[config.mk]
export PLATFORM = ihp-sg13g2
export DESIGN_NAME = ysyx_22051013_axi_ifu_rd_slave
export DESIGN_NICKNAME = d
export VERILOG_FILES = /design/src/rtl/ysyx_22051013_axi_ifu_rd_slave_pkg.sv /design/src/rtl/ysyx_22051013_axi_ifu_rd_slave.sv
export SDC_FILE = /design/constraint.sdc
export NUM_CORES = 1
export LEC_CHECK = 0
export BUFFER_PORTS_ARGS = -buffer_cell sg13g2_buf_2
export CAP_MARGIN = 20
export CORE_ASPECT_RATIO = 0.6
export CORE_UTILIZATION = 44
export CTS_CLUSTER_DIAMETER = 200
export DETAILED_ROUTE_END_ITERATION = 10
export PLACE_DENSITY_LB_ADDON = 0.1
export SLEW_MARGIN = 20
export SYNTH_ARGS = -nofsm -noshare
export SYNTH_HDL_FRONTEND = slang
export SYNTH_SLANG_ARGS = --single-unit
[constraint.sdc]
create_clock -name clk -period 1.2 [get_ports clk]
set_input_delay 0.12 -clock clk [delete_from_list [all_inputs] [get_ports clk]]
set_output_delay 0.12 -clock clk [all_outputs]
set_load 0.1 [all_outputs]
[src/rtl/ysyx_22051013_axi_ifu_rd_slave_pkg.sv]
// rtl/ysyx_22051013_axi_ifu_rd_slave_pkg.sv - shared AXI response codes for the IFU read slave
package ysyx_22051013_axi_ifu_rd_slave_pkg;

    typedef logic [1:0] resp_t;

    localparam resp_t RESP_OKAY   = 2'b00;
    localparam resp_t RESP_SLVERR = 2'b10;
    localparam resp_t RESP_DECERR = 2'b11;

endpackage

[src/rtl/ysyx_22051013_axi_ifu_rd_slave.sv]
// rtl/ysyx_22051013_axi_ifu_rd_slave.sv - single-outstanding AXI read slave in front of the instruction SRAM
module ysyx_22051013_axi_ifu_rd_slave
    import ysyx_22051013_axi_ifu_rd_slave_pkg::*;
#(
    parameter int                  ADDR_W   = 64,
    parameter int                  DATA_W   = 64,
    parameter int                  LATENCY  = 2,
    parameter logic [ADDR_W-1:0]   MEM_BASE = 64'h8000_0000,
    parameter logic [ADDR_W-1:0]   MEM_SIZE = 64'h0800_0000
) (
    input  logic                clk,
    input  logic                rst,
    input  logic [ADDR_W-1:0]   ar_addr,
    input  logic                ar_valid,
    output logic                ar_ready,
    output logic [DATA_W-1:0]   r_data,
    output logic [1:0]          r_resp,
    output logic                r_valid,
    input  logic                r_ready,
    output logic                mem_en,
    output logic [ADDR_W-1:0]   mem_addr,
    input  logic [DATA_W-1:0]   mem_rdata
);

    localparam logic [1:0] S_IDLE   = 2'd0;
    localparam logic [1:0] S_ACCESS = 2'd1;
    localparam logic [1:0] S_RESP   = 2'd2;

    localparam int CNT_W = $clog2(LATENCY) + 1;
    localparam logic [CNT_W-1:0] CNT_LAST = CNT_W'(LATENCY - 1);

    // Window bounds widened by one bit so BASE+SIZE cannot wrap at the top of the address space.
    localparam logic [ADDR_W:0] WIN_LO = {1'b0, MEM_BASE};
    localparam logic [ADDR_W:0] WIN_HI = {1'b0, MEM_BASE} + {1'b0, MEM_SIZE};

    logic [1:0]         r_state;
    logic [1:0]         w_state_nxt;
    logic [CNT_W-1:0]   r_cnt;
    logic [ADDR_W-1:0]  r_addr;
    logic               r_ar_ready;

    logic               w_hs_ar;
    logic               w_hs_r;
    logic               w_last;
    logic [ADDR_W:0]    w_addr_ext;
    resp_t              w_resp;

    assign w_hs_ar    = ar_valid & r_ar_ready;
    assign w_hs_r     = r_valid & r_ready;
    assign w_last     = (r_cnt == CNT_LAST);
    assign w_addr_ext = {1'b0, ar_addr};
    assign ar_ready   = r_ar_ready;
    assign mem_addr   = r_addr & ~ADDR_W'(7);

    // Address decode: out-of-window beats misalignment.
    always_comb begin
        w_resp = RESP_OKAY;
        if ((w_addr_ext < WIN_LO) || (w_addr_ext >= WIN_HI)) begin
            w_resp = RESP_DECERR;
        end else if (ar_addr[1:0] != 2'b00) begin
            w_resp = RESP_SLVERR;
        end
    end

    // State register.
    always_ff @(posedge clk or negedge rst) begin
        if (!rst) begin
            r_state <= S_IDLE;
        end else begin
            r_state <= w_state_nxt;
        end
    end

    // Next-state logic: errors skip ACCESS, OK reads spend LATENCY cycles there.
    always_comb begin
        w_state_nxt = r_state;
        case (r_state)
            S_IDLE: begin
                if (w_hs_ar) begin
                    w_state_nxt = (w_resp == RESP_OKAY) ? S_ACCESS : S_RESP;
                end
            end
            S_ACCESS: begin
                if (w_last) begin
                    w_state_nxt = S_RESP;
                end
            end
            S_RESP: begin
                if (w_hs_r) begin
                    w_state_nxt = S_IDLE;
                end
            end
            default: w_state_nxt = S_IDLE;
        endcase
    end

    // SRAM strobe only in the first ACCESS cycle.
    always_comb begin
        mem_en = (r_state == S_ACCESS) && (r_cnt == '0);
    end

    // Registered outputs: ar_ready tracks the upcoming state so it stays low through reset release.
    always_ff @(posedge clk or negedge rst) begin
        if (!rst) begin
            r_ar_ready <= 1'b0;
            r_addr     <= '0;
            r_cnt      <= '0;
            r_data     <= '0;
            r_resp     <= RESP_OKAY;
            r_valid    <= 1'b0;
        end else begin
            r_ar_ready <= (w_state_nxt == S_IDLE);
            case (r_state)
                S_IDLE: begin
                    if (w_hs_ar) begin
                        r_addr <= ar_addr;
                        r_cnt  <= '0;
                        if (w_resp != RESP_OKAY) begin
                            r_data  <= '0;
                            r_resp  <= w_resp;
                            r_valid <= 1'b1;
                        end
                    end
                end
                S_ACCESS: begin
                    if (w_last) begin
                        r_data  <= mem_rdata;
                        r_resp  <= RESP_OKAY;
                        r_valid <= 1'b1;
                    end else begin
                        r_cnt <= r_cnt + 1'b1;
                    end
                end
                S_RESP: begin
                    if (w_hs_r) begin
                        r_valid <= 1'b0;
                    end
                end
                default: ;
            endcase
        end
    end

endmodule
==> flow_summary_export.csv, run 1 <==
group,metric,value,unit
clocking,tritoncts,"built",
clocking,clock_path_buffers,3,
placement,port_buffers,260,
setup_path,cp_max_fo,8,
logic_synthesis,ys_seq_area_frac,0.650,
power_and_ir_drop,p_leak,0.531,µW
logic_synthesis,syn_area,10000,µm²
final_layout,synthToLayoutAreaGrowth,65.4,%
floorplan,die_y,152,µm
final_layout,fin_nets,1041,
routing,route.detailed.drc,0,
logic_synthesis,synth_comb_area_leader,"multiplexers",
global_route,grt.total_usage,0.103,
clocking,cts_htree_levels,5,
routing,wl_metal4,372,µm
final_layout,fin_util,0.752,
clocking,cts_sinks,133,
setup_path,cp_slowest_stage_delay,0.24,ns
setup_path,required,1.44,ns
timing,fin_crit,1.18,ns
timing,worst_pin_slew,0.262,ns
logic_synthesis,synth_xor_area_frac,0,
final_layout,nFillCells,840,
logic_synthesis,ys_ff_latch,133,
logic_synthesis,synth_top_area_frac,0.650,
logic_synthesis,synth_warnings,1,
logic_synthesis,yosys-mux-area-fraction,0.112,
floorplan,taps,0,
placement,hpwlAfterDp,19800,µm
timing,fmax,849,MHz
floorplan,die_w,230,µm
timing,period_share,0.981,
timing,slew_violations,0,
logic_synthesis,synth-simple-area-share,0.0983,
logic_synthesis,netlist_instances,406,
routing,drtIter0Drc,277,
global_route,grt_first_pass_wirelength,41000,µm
min_path,hp-class,"input port to flop",
setup_path,critPathKind,"input port to flop",
global_route,grt_max_degree,17,
logic_synthesis,synthTopCellsByCount,"133 x dfrbpq_1, 67 x a21o_1, 64 x and2_1",
setup_path,cpMostUsedCell,"buf_16",
timing,slew_headroom,0.896,
final_layout,antennaDiodeCount,0,
logic_synthesis,netlist.top_cell.by_area,"dfrbpq_1",
final_layout,final_cell_area,16600,µm²
routing,route.vias.total,4961,
placement,place.gp.congestion,0.578,
logic_synthesis,avgSynthCellArea,24.7,µm²
placement,postPlaceCellArea,13000,µm²
timing,final-setup-viol-count,0,
floorplan,pin_count,265,
logic_synthesis,ys_types,26,
timing,rsz0062_at_grt,"yes",
placement,dp.cells,754,
logic_synthesis,synth.area.top_cells,"dfrbpq_1 65%, mux2_1 11%, a21o_1 8.5%",
routing,routedWlPerCell,31.1,µm
setup_path,crit_chain,"buf_16 > nor4_2 > nand4_1 > buf_2 > or4_1 > o21ai_1 > buf_4 > buf_8 > buf_16 > a21o_1",
power_and_ir_drop,power_density,1250,nW/µm²
clocking,path_clk_slew,0.03,ns
run_status,outcome,"finished with violations",
setup_path,worst_setup_path_end_kind,"flop",
routing,vias_per_cell,5.43,
power_and_ir_drop,vdd_drop_max,36.7,mV
global_route,grt_pass1_vias,5393,
timing,clock_skew,0.00890,ns
logic_synthesis,yosysMostFrequentCell,"dfrbpq_1",
final_layout,fin_cells,913,
routing,first_pass_iters,4,
power_and_ir_drop,power,20700,µW
global_route,antenna_found_initial,0,
floorplan,fp-row-count,30,
run,drv_cap,0,
clocking,cts.root.buffer_cell,"buf_8",
floorplan,start_util,0.455,
final_layout,multi_input_area,3070,µm²
global_route,overflow,0,
run_status,failed_checks,"fanout limit",
routing,ant_nets,0,
timing,drv_fanout,1,
setup_path,startpoint_type,"input port",
routing,wl_metal3,11700,µm
final_layout,regArea,6520,µm²
setup_path,arrival,1.42,ns
floorplan,dieArea,34900,µm²
timing,finalHoldViolations,0,
clocking,clock_latency,0.36,ns
timing,whs,0.0205,ns
floorplan,coreArea,22000,µm²
routing,wl,28400,µm
logic_synthesis,synth_compound_area_frac,0.0930,
routing,top_layer,"Metal4",
setup_path,cpMaxStageDelayCell,"or4_1",
clocking,numCtsBuffers,49,
logic_synthesis,ys.flop_type,"dfrbpq_1",
final_layout,drive_above_1_share,0.395,
routing,metal2_length,16300,µm
==> routing by layer <==
layer | up-vias | track usage
Metal5 | - | 0
Metal4 | 0 | 0
Metal3 | 73 | 0.157
Metal2 | 2377 | 0.265
Metal1 | 2511 | -
==> cells by family after synthesis <==
logic type	count (synthesis)
flops	133
simple gates	102
compound gates	76
mux	62
buf+inv	32
other cells	1
==> layout make-up <==
class,instances,share of cell area
inverters,6,0.00208
repair buffers,476,0.325
tie cells,3,0.00131
clock inverters,5,0.00164
clock buffers,50,0.0912
multi-input cells,240,0.185
flip-flops and latches,133,0.393
==> cell usage in the layout, fill, tap and decap left out, types with 2 or more instances in the layout <==
cell type,count
o21ai_1,4
dfrbpq_1,132
nor4_2,5
nor2b_1,2
nand4_1,4
and2_1,64
buf_16,24
tielo,3
nor4_1,2
buf_4,4
nor3_1,3
a21o_1,67
buf_2,271
dlygate4sd3_1,96
mux2_1,61
a21oi_1,5
nand2_1,6
inv_1,10
buf_1,83
buf_8,48
nand2b_2,2
nor2_1,6
==> through the flow <==
| stage | setup slack (ns) | TNS, ns |
|---|---|---|
| global route | -0.0394 | -0.799 |
| detailed placement | -0.537 | -24.25 |
| floorplan | -0.0200 | -0.998 |
| global placement | -0.280 | -16.72 |
| CTS | -0.0168 | -0.0600 |
| finish | 0.0225 | 0 |
==> worst max-delay path, delay by kind of cell <==
kind / cells / cell delay (ns)
buffers and inverters: 5 / 0.50
AOI/OAI and AO/OA: 2 / 0.29
and+or+nand+nor: 3 / 0.51
==> flip-flops by register name, summed over array words and instances, names as in the netlist <==
signal,flops
r_valid,1
r_resp,2
r_addr,61
r_data,64
r_state,2
ar_ready,1
r_cnt,2
==> path summary, 6_finish.rpt <==
check,startpoint,slack (ns),to,cells after the start
min in group asynchronous,rst,0.10,r_data[43]$_DFFE_PN0P_,2
max in group asynchronous,rst,0.67,r_addr[42]$_DFFE_PN0P_,3
max reg2reg,r_state[0]$_DFF_PN0_,0.05,r_data[8]$_DFFE_PN0P_,8
min,ar_addr[61],0.02,r_addr[61]$_DFFE_PN0P_,3
min reg2reg,r_data[25]$_DFFE_PN0P_,0.31,r_data[25]$_DFFE_PN0P_,1
max,ar_addr[48],0.02,r_data[31]$_DFFE_PN0P_,10
==> report_power, final <==
part / internal [µW] / switching, µW / total [µW]
combinational: 2180 / 4910 / 7090
clock: 3970 / 1670 / 5630
sequential: 7530 / 414 / 7950
==> timing repair <==
item | CTS | global route
pin swaps | 5 | 40
setup buffers | 4 | 4
hold buffers | 91 | 5
endpoints found under the hold margin | 91 | 5
setup endpoints to repair | 16 | 61
cloned | 0 | 0
resized for setup | 7 | 34
Power figures use the tool's default switching activity.
==> run 2: changes to the inputs <==
--- a/config.mk
+++ b/config.mk
@@ -6,9 +6,9 @@
 export NUM_CORES = 1
 export LEC_CHECK = 0
 export BUFFER_PORTS_ARGS = -buffer_cell sg13g2_buf_2
-export CAP_MARGIN = 20
 export CORE_ASPECT_RATIO = 0.6
-export CORE_UTILIZATION = 44
+export CORE_UTILIZATION = 45
+export CTS_BUF_LIST = sg13g2_buf_4 sg13g2_buf_8
 export CTS_CLUSTER_DIAMETER = 200
 export DETAILED_ROUTE_END_ITERATION = 10
 export PLACE_DENSITY_LB_ADDON = 0.1
==> constraint.sdc (replaced) <==
create_clock -name clk -period 1 [get_ports clk]
set_input_delay 0.1 -clock clk [delete_from_list [all_inputs] [get_ports clk]]
set_output_delay 0.1 -clock clk [all_outputs]
set_load 0.1 [all_outputs]
==> run 2 against run 1 <==
Against the previous run:
- the run ends with fanout limit, setup timing unresolved
- cell count down 5.3%
- critical path type unchanged
- critical endpoint is now r_data[27]$_DFFE_PN0P_
- global-route usage down 0.93 points
- register-to-register slack worse by 0.15 ns
- highest routed layer unchanged
- clock skew down 0.0046 ns
- final area down 5.4%
- largest cell class unchanged
==> flow_summary_export.csv, run 2 (synthesis results as in run 1) <==
group,metric,value,unit
final_layout,drive_above_1_share,0.440,
min_path,hold_depth,3,
setup_path,arrival,1.29,ns
clocking,numCtsBuffers,49,
timing,drv_fanout,1,
final_layout,top_register,"r_data",
global_route,grt_first_pass_wirelength,36400,µm
run_status,failed_checks,"fanout limit, setup timing",
timing,period_share,1.11,
placement,dp.cells,768,
floorplan,dieArea,34300,µm²
timing,finalHoldViolations,0,
final_layout,layout_common_cells,"274 x buf_2, 131 x dfrbpq_1, 83 x buf_1, 74 x buf_8, 67 x a21o_1",
timing,setup_tns,-5.23,ns
final_layout,fin_nets,994,
clocking,clock_path_buffers,3,
routing,ant_nets,0,
min_path,hp-class,"input port to flop",
final_layout,antennaDiodeCount,0,
placement,pre_cts_ws,-0.724,ns
floorplan,taps,0,
min_path,min_to,"r_data[62]$_DFFE_PN0P_",
setup_path,cp_top_family,"buffers and inverters",
min_path,hp-start,"mem_rdata[62]",
routing,routedWlPerCell,29.1,µm
setup_path,cpMostUsedCell,"buf_2",
final_layout,final_cell_area,15700,µm²
final_layout,largest_reg_flops,64,
setup_path,reg2reg_depth,9,
timing,slew_violations,0,
routing,drtIter0Drc,159,
floorplan,fp-row-count,30,
setup_path,required,1.18,ns
floorplan,start_util,0.460,
setup_path,crit_chain,"buf_2 > nor4_2 > nand4_1 > buf_2 > or4_1 > o21ai_1 > buf_4 > buf_8 > buf_16 > a21o_1",
clocking,cts.root.buffer_cell,"buf_8",
run,drv_cap,0,
power_and_ir_drop,vdd_drop_max,19.6,mV
global_route,grt_max_degree,17,
timing,fmax,899,MHz
timing,final-setup-viol-count,68,
final_layout,synthToLayoutAreaGrowth,56.4,%
floorplan,die_w,228,µm
setup_path,r2r_end,"r_data[11]$_DFFE_PN0P_",
clocking,clock_latency,0.30,ns
final_layout,mostFrequentLayoutCell,"buf_2",
setup_path,crit_buf_inv,5,
clocking,cts_sinks,133,
setup_path,cp_max_fo,8,
setup_path,startpoint_type,"input port",
floorplan,pin_count,265,
placement,place.gp.congestion,0.589,
timing,worst_pin_slew,0.235,ns
global_route,overflow,0,
setup_path,cpMaxStageDelayCell,"or4_1",
global_route,grt_pass1_vias,5083,
routing,vias_per_cell,5.38,
routing,route.detailed.drc,0,
timing,fin_crit,1.11,ns
floorplan,coreArea,21800,µm²
placement,postPlaceCellArea,13300,µm²
final_layout,fin_cells,865,
clocking,tritoncts,"built",
placement,hpwlAfterDp,19300,µm
run_status,outcome,"finished with violations",
power_and_ir_drop,p_leak,0.546,µW
clocking,cts_htree_levels,5,
timing,fin_ws,-0.112,ns
timing,slew_headroom,0.906,
clocking,path_clk_slew,0.02,ns
setup_path,worst_setup_path_end_kind,"flop",
setup_path,regToRegSetupSlack,-0.10,ns
timing,clock_skew,0.00434,ns
setup_path,critPathKind,"input port to flop",
final_layout,reg_top3,"r_data: 64 flops, r_addr: 61 flops",
setup_path,cp_slowest_stage_delay,0.18,ns
global_route,antenna_found_initial,0,
floorplan,die_y,151,µm
power_and_ir_drop,power_density,1490,nW/µm²
routing,route.vias.total,4650,
routing,wl,25200,µm
routing,first_pass_iters,4,
placement,port_buffers,260,
timing,rsz0062_at_grt,"yes",
global_route,grt.total_usage,0.0938,
setup_path,timing.rr.start,"r_state[0]$_DFF_PN0_",
run 2: changes by cell type in the layout (fill, tap and decap cells not counted), sizes merged:
| cell | before | now |
|---|---|---|
| buf | 430 | 450 |
| dlygate4sd3 | 96 | 28 |
run 2: per-stage QoR:
| stage | power [µW] | util | hold slack (ns) |
|---|---|---|---|
| after global placement | 17400 | 0.609 | 0.289 |
| after CTS | 23000 | 0.694 | 0.00321 |
| after global routing | 24100 | 0.720 | -0.00144 |
| after floorplan | 15700 | - | 0.197 |
| after detailed placement | 17500 | 0.610 | 0.290 |
| final | 23300 | 0.720 | 0.0273 |
run 2: final cells by class:
cell class	count	area [µm²]
fillers	896	6100
clock inverters	5	27.2
tie cells	3	21.8
multi-input cells	240	3080
clock buffers	49	1160
repair buffers	429	4840
flip-flops and latches	133	6520
inverters	6	32.7
run 2: repair_timing:
action / 4_1_cts / 5_1_grt
setup endpoints to repair: 120 / 126
resized for setup: 26 / 30
hold buffers: 22 / 6
hold endpoints to repair: 22 / 6
setup buffers: 8 / 9
pin swaps: 24 / 4
run 2: metal layers:
| layer | track usage | wire (µm) | up-vias |
|---|---|---|---|
| Metal4 | 0 | 404 | 0 |
| Metal1 | - | - | 2427 |
| Metal2 | 0.220 | 13100 | 2161 |
| Metal3 | 0.162 | 11600 | 62 |
| Metal5 | 0 | 0 | - |
run 2: tightest hold or removal path: cells and delay by family:
kind                   cells  cell delay (ns)
AO/OA/AOI/OAI              1             0.07
AND/OR/NAND/NOR            1             0.06
buffers and inverters      1             0.06
run 2: power by group:
part / switching, µW / internal, µW
Combinational: 5830 / 2690
Sequential: 458 / 9050
Clock: 1730 / 3590
Total: 8030 / 15300
run 2: how the worst max path moves through the flow:
stage	endpoint	cells past startpoint	startpoint
floorplan	r_data[0]$_DFFE_PN0P_	8	ar_addr[50]
global placement	r_data[14]$_DFFE_PN0P_	9	ar_addr[47]
detailed placement	r_data[40]$_DFFE_PN0P_	10	ar_addr[47]
CTS	r_data[40]$_DFFE_PN0P_	10	ar_addr[48]
global route	r_data[11]$_DFFE_PN0P_	9	r_state[0]$_DFF_PN0_
finish	r_data[27]$_DFFE_PN0P_	10	ar_addr[50]
==> run 3: changes to the inputs <==
--- a/config.mk
+++ b/config.mk
@@ -6,8 +6,10 @@
 export NUM_CORES = 1
 export LEC_CHECK = 0
 export BUFFER_PORTS_ARGS = -buffer_cell sg13g2_buf_2
+export CELL_PAD_IN_SITES_DETAIL_PLACEMENT = 1
+export CELL_PAD_IN_SITES_GLOBAL_PLACEMENT = 1
 export CORE_ASPECT_RATIO = 0.6
-export CORE_UTILIZATION = 45
+export CORE_UTILIZATION = 36
 export CTS_BUF_LIST = sg13g2_buf_4 sg13g2_buf_8
 export CTS_CLUSTER_DIAMETER = 200
 export DETAILED_ROUTE_END_ITERATION = 10
==> run 3 against run 2 <==
Against the previous run:
- the flow still finishes with violations (fanout limit, setup timing)
- clock skew rose by 0.0051 ns
- maximum frequency is 6.7% lower
- final area grew 1.0%
- clock power about the same
==> flow_summary_export.csv, run 3 (synthesis results as in run 1) <==
group,metric,value,unit
timing,slew_violations,0,
clocking,cts.root.buffer_cell,"buf_8",
routing,route.vias.total,4586,
run,drv_cap,0,
setup_path,reg2reg_depth,9,
timing,drv_fanout,1,
timing,whs,0.0301,ns
global_route,grt_max_degree,17,
final_layout,fin_nets,992,
timing,fmax,839,MHz
setup_path,timing.rr.start,"r_state[0]$_DFF_PN0_",
global_route,grt_pass1_vias,5363,
routing,wl,28200,µm
run_status,failed_checks,"fanout limit, setup timing",
timing,finalHoldViolations,0,
global_route,grt.total_usage,0.0895,
setup_path,cp_max_fo,6,
power_and_ir_drop,p_leak,0.764,µW
clocking,path_clk_slew,0.02,ns
placement,port_buffers,260,
placement,hpwlAfterDp,21900,µm
setup_path,crit_chain,"buf_16 > nor4_2 > nand4_1 > or4_1 > o21ai_1 > buf_4 > buf_16 > buf_8 > a21o_1",
timing,slew_headroom,0.902,
floorplan,pin_count,265,
floorplan,die_w,250,µm
timing,worst_pin_slew,0.245,ns
final_layout,top_register,"r_data",
global_route,antenna_found_initial,0,
final_layout,mostFrequentLayoutCell,"buf_2",
final_layout,layout_common_cells,"269 x buf_2, 130 x dfrbpq_1, 85 x buf_1, 73 x buf_8, 67 x a21o_1",
floorplan,dieArea,41100,µm²
clocking,clock_path_buffers,3,
placement,postPlaceCellArea,13400,µm²
setup_path,cp_top_family,"simple AND/OR/NAND/NOR gates",
setup_path,r2r_end,"r_data[43]$_DFFE_PN0P_",
floorplan,die_y,164,µm
min_path,hold_depth,2,
setup_path,worst_setup_path_end_kind,"flop",
timing,rsz0062_at_grt,"yes",
floorplan,start_util,0.374,
min_path,hp-start,"ar_addr[22]",
routing,drtIter0Drc,133,
routing,vias_per_cell,5.31,
final_layout,drive_above_1_share,0.443,
clocking,clock_latency,0.30,ns
final_layout,final_cell_area,15800,µm²
floorplan,taps,0,
setup_path,startpoint_type,"input port",
global_route,grt_first_pass_wirelength,41200,µm
power_and_ir_drop,power_density,1500,nW/µm²
final_layout,reg_top3,"r_data: 64 flops, r_addr: 61 flops",
routing,first_pass_iters,4,
setup_path,cpMostUsedCell,"buf_16",
setup_path,arrival,1.36,ns
setup_path,cp_slowest_stage_delay,0.24,ns
setup_path,crit_start,"ar_addr[35]",
timing,setup_tns,-13.25,ns
timing,period_share,1.19,
final_layout,regArea,6520,µm²
clocking,tritoncts,"built",
final_layout,antennaDiodeCount,0,
routing,routedWlPerCell,32.7,µm
routing,ant_nets,0,
timing,fin_crit,1.19,ns
setup_path,critPathKind,"input port to flop",
final_layout,fin_util,0.590,
routing,route.detailed.drc,0,
timing,clock_skew,0.00947,ns
global_route,overflow,0,
final_layout,synthToLayoutAreaGrowth,58.0,%
timing,fin_ws,-0.192,ns
setup_path,required,1.17,ns
power_and_ir_drop,vdd_drop_max,12.7,mV
final_layout,multi_input_area,3080,µm²
run_status,outcome,"finished with violations",
floorplan,fp-row-count,33,
clocking,numCtsBuffers,49,
clocking,cts_sinks,133,
min_path,min_to,"r_addr[22]$_DFFE_PN0P_",
timing,final-setup-viol-count,130,
clocking,cts_htree_levels,5,
setup_path,regToRegSetupSlack,-0.11,ns
final_layout,largest_reg_flops,64,
placement,place.gp.congestion,0.591,
floorplan,coreArea,26800,µm²
setup_path,cpMaxStageDelayCell,"nor4_2",
final_layout,nFillCells,1603,
min_path,hp-class,"input port to flop",
setup_path,crit_buf_inv,4,
==> run 3: report_power, final <==
group	internal, µW	switching, µW
clock	3590	1740
sequential	9050	512
combinational	2950	5950
==> run 3: metal layers <==
metal,routed length (µm),track usage,part of all wire
Metal5,0,0,0
Metal4,155,0,0.0055
Metal3,11900,0.140,0.42
Metal2,16200,0.228,0.57
==> run 3: what timing repair did <==
action / in CTS / in global routing
gates resized for setup: 53 / 14
endpoints found under the hold margin: 21 / 5
hold buffers: 21 / 5
pin swaps: 59 / 8
setup endpoints to repair: 96 / 131
setup buffers: 18 / 3
==> run 3: worst max path at each step <==
stage / to / slack, ns / depth (start not counted)
after global routing: r_data[40]$_DFFE_PN0P_ / -0.23 / 9
after floorplan: r_data[0]$_DFFE_PN0P_ / -0.18 / 8
after detailed placement: r_data[57]$_DFFE_PN0P_ / -0.74 / 8
after CTS: r_data[44]$_DFFE_PN0P_ / -0.20 / 9
final: r_data[43]$_DFFE_PN0P_ / -0.19 / 9
after global placement: r_data[40]$_DFFE_PN0P_ / -0.65 / 8
==> run 3: cell type report <==
type / count / share of cell area
clock buffer: 49 / 0.0730
multi-input combinational: 240 / 0.195
inverter: 6 / 0.00206
clock inverter: 5 / 0.00172
tie: 3 / 0.00137
timing repair buffer: 427 / 0.316
sequential: 133 / 0.412
==> run 3: stage by stage <==
stage	cells	worst slack (ns)	total power [µW]
2_1_floorplan	408	-0.179	15700
3_3_place_gp	764	-0.646	17500
3_5_place_dp	767	-0.744	17600
4_1_cts	858	-0.201	23700
5_1_grt	863	-0.234	24500
6_report	863	-0.192	23800
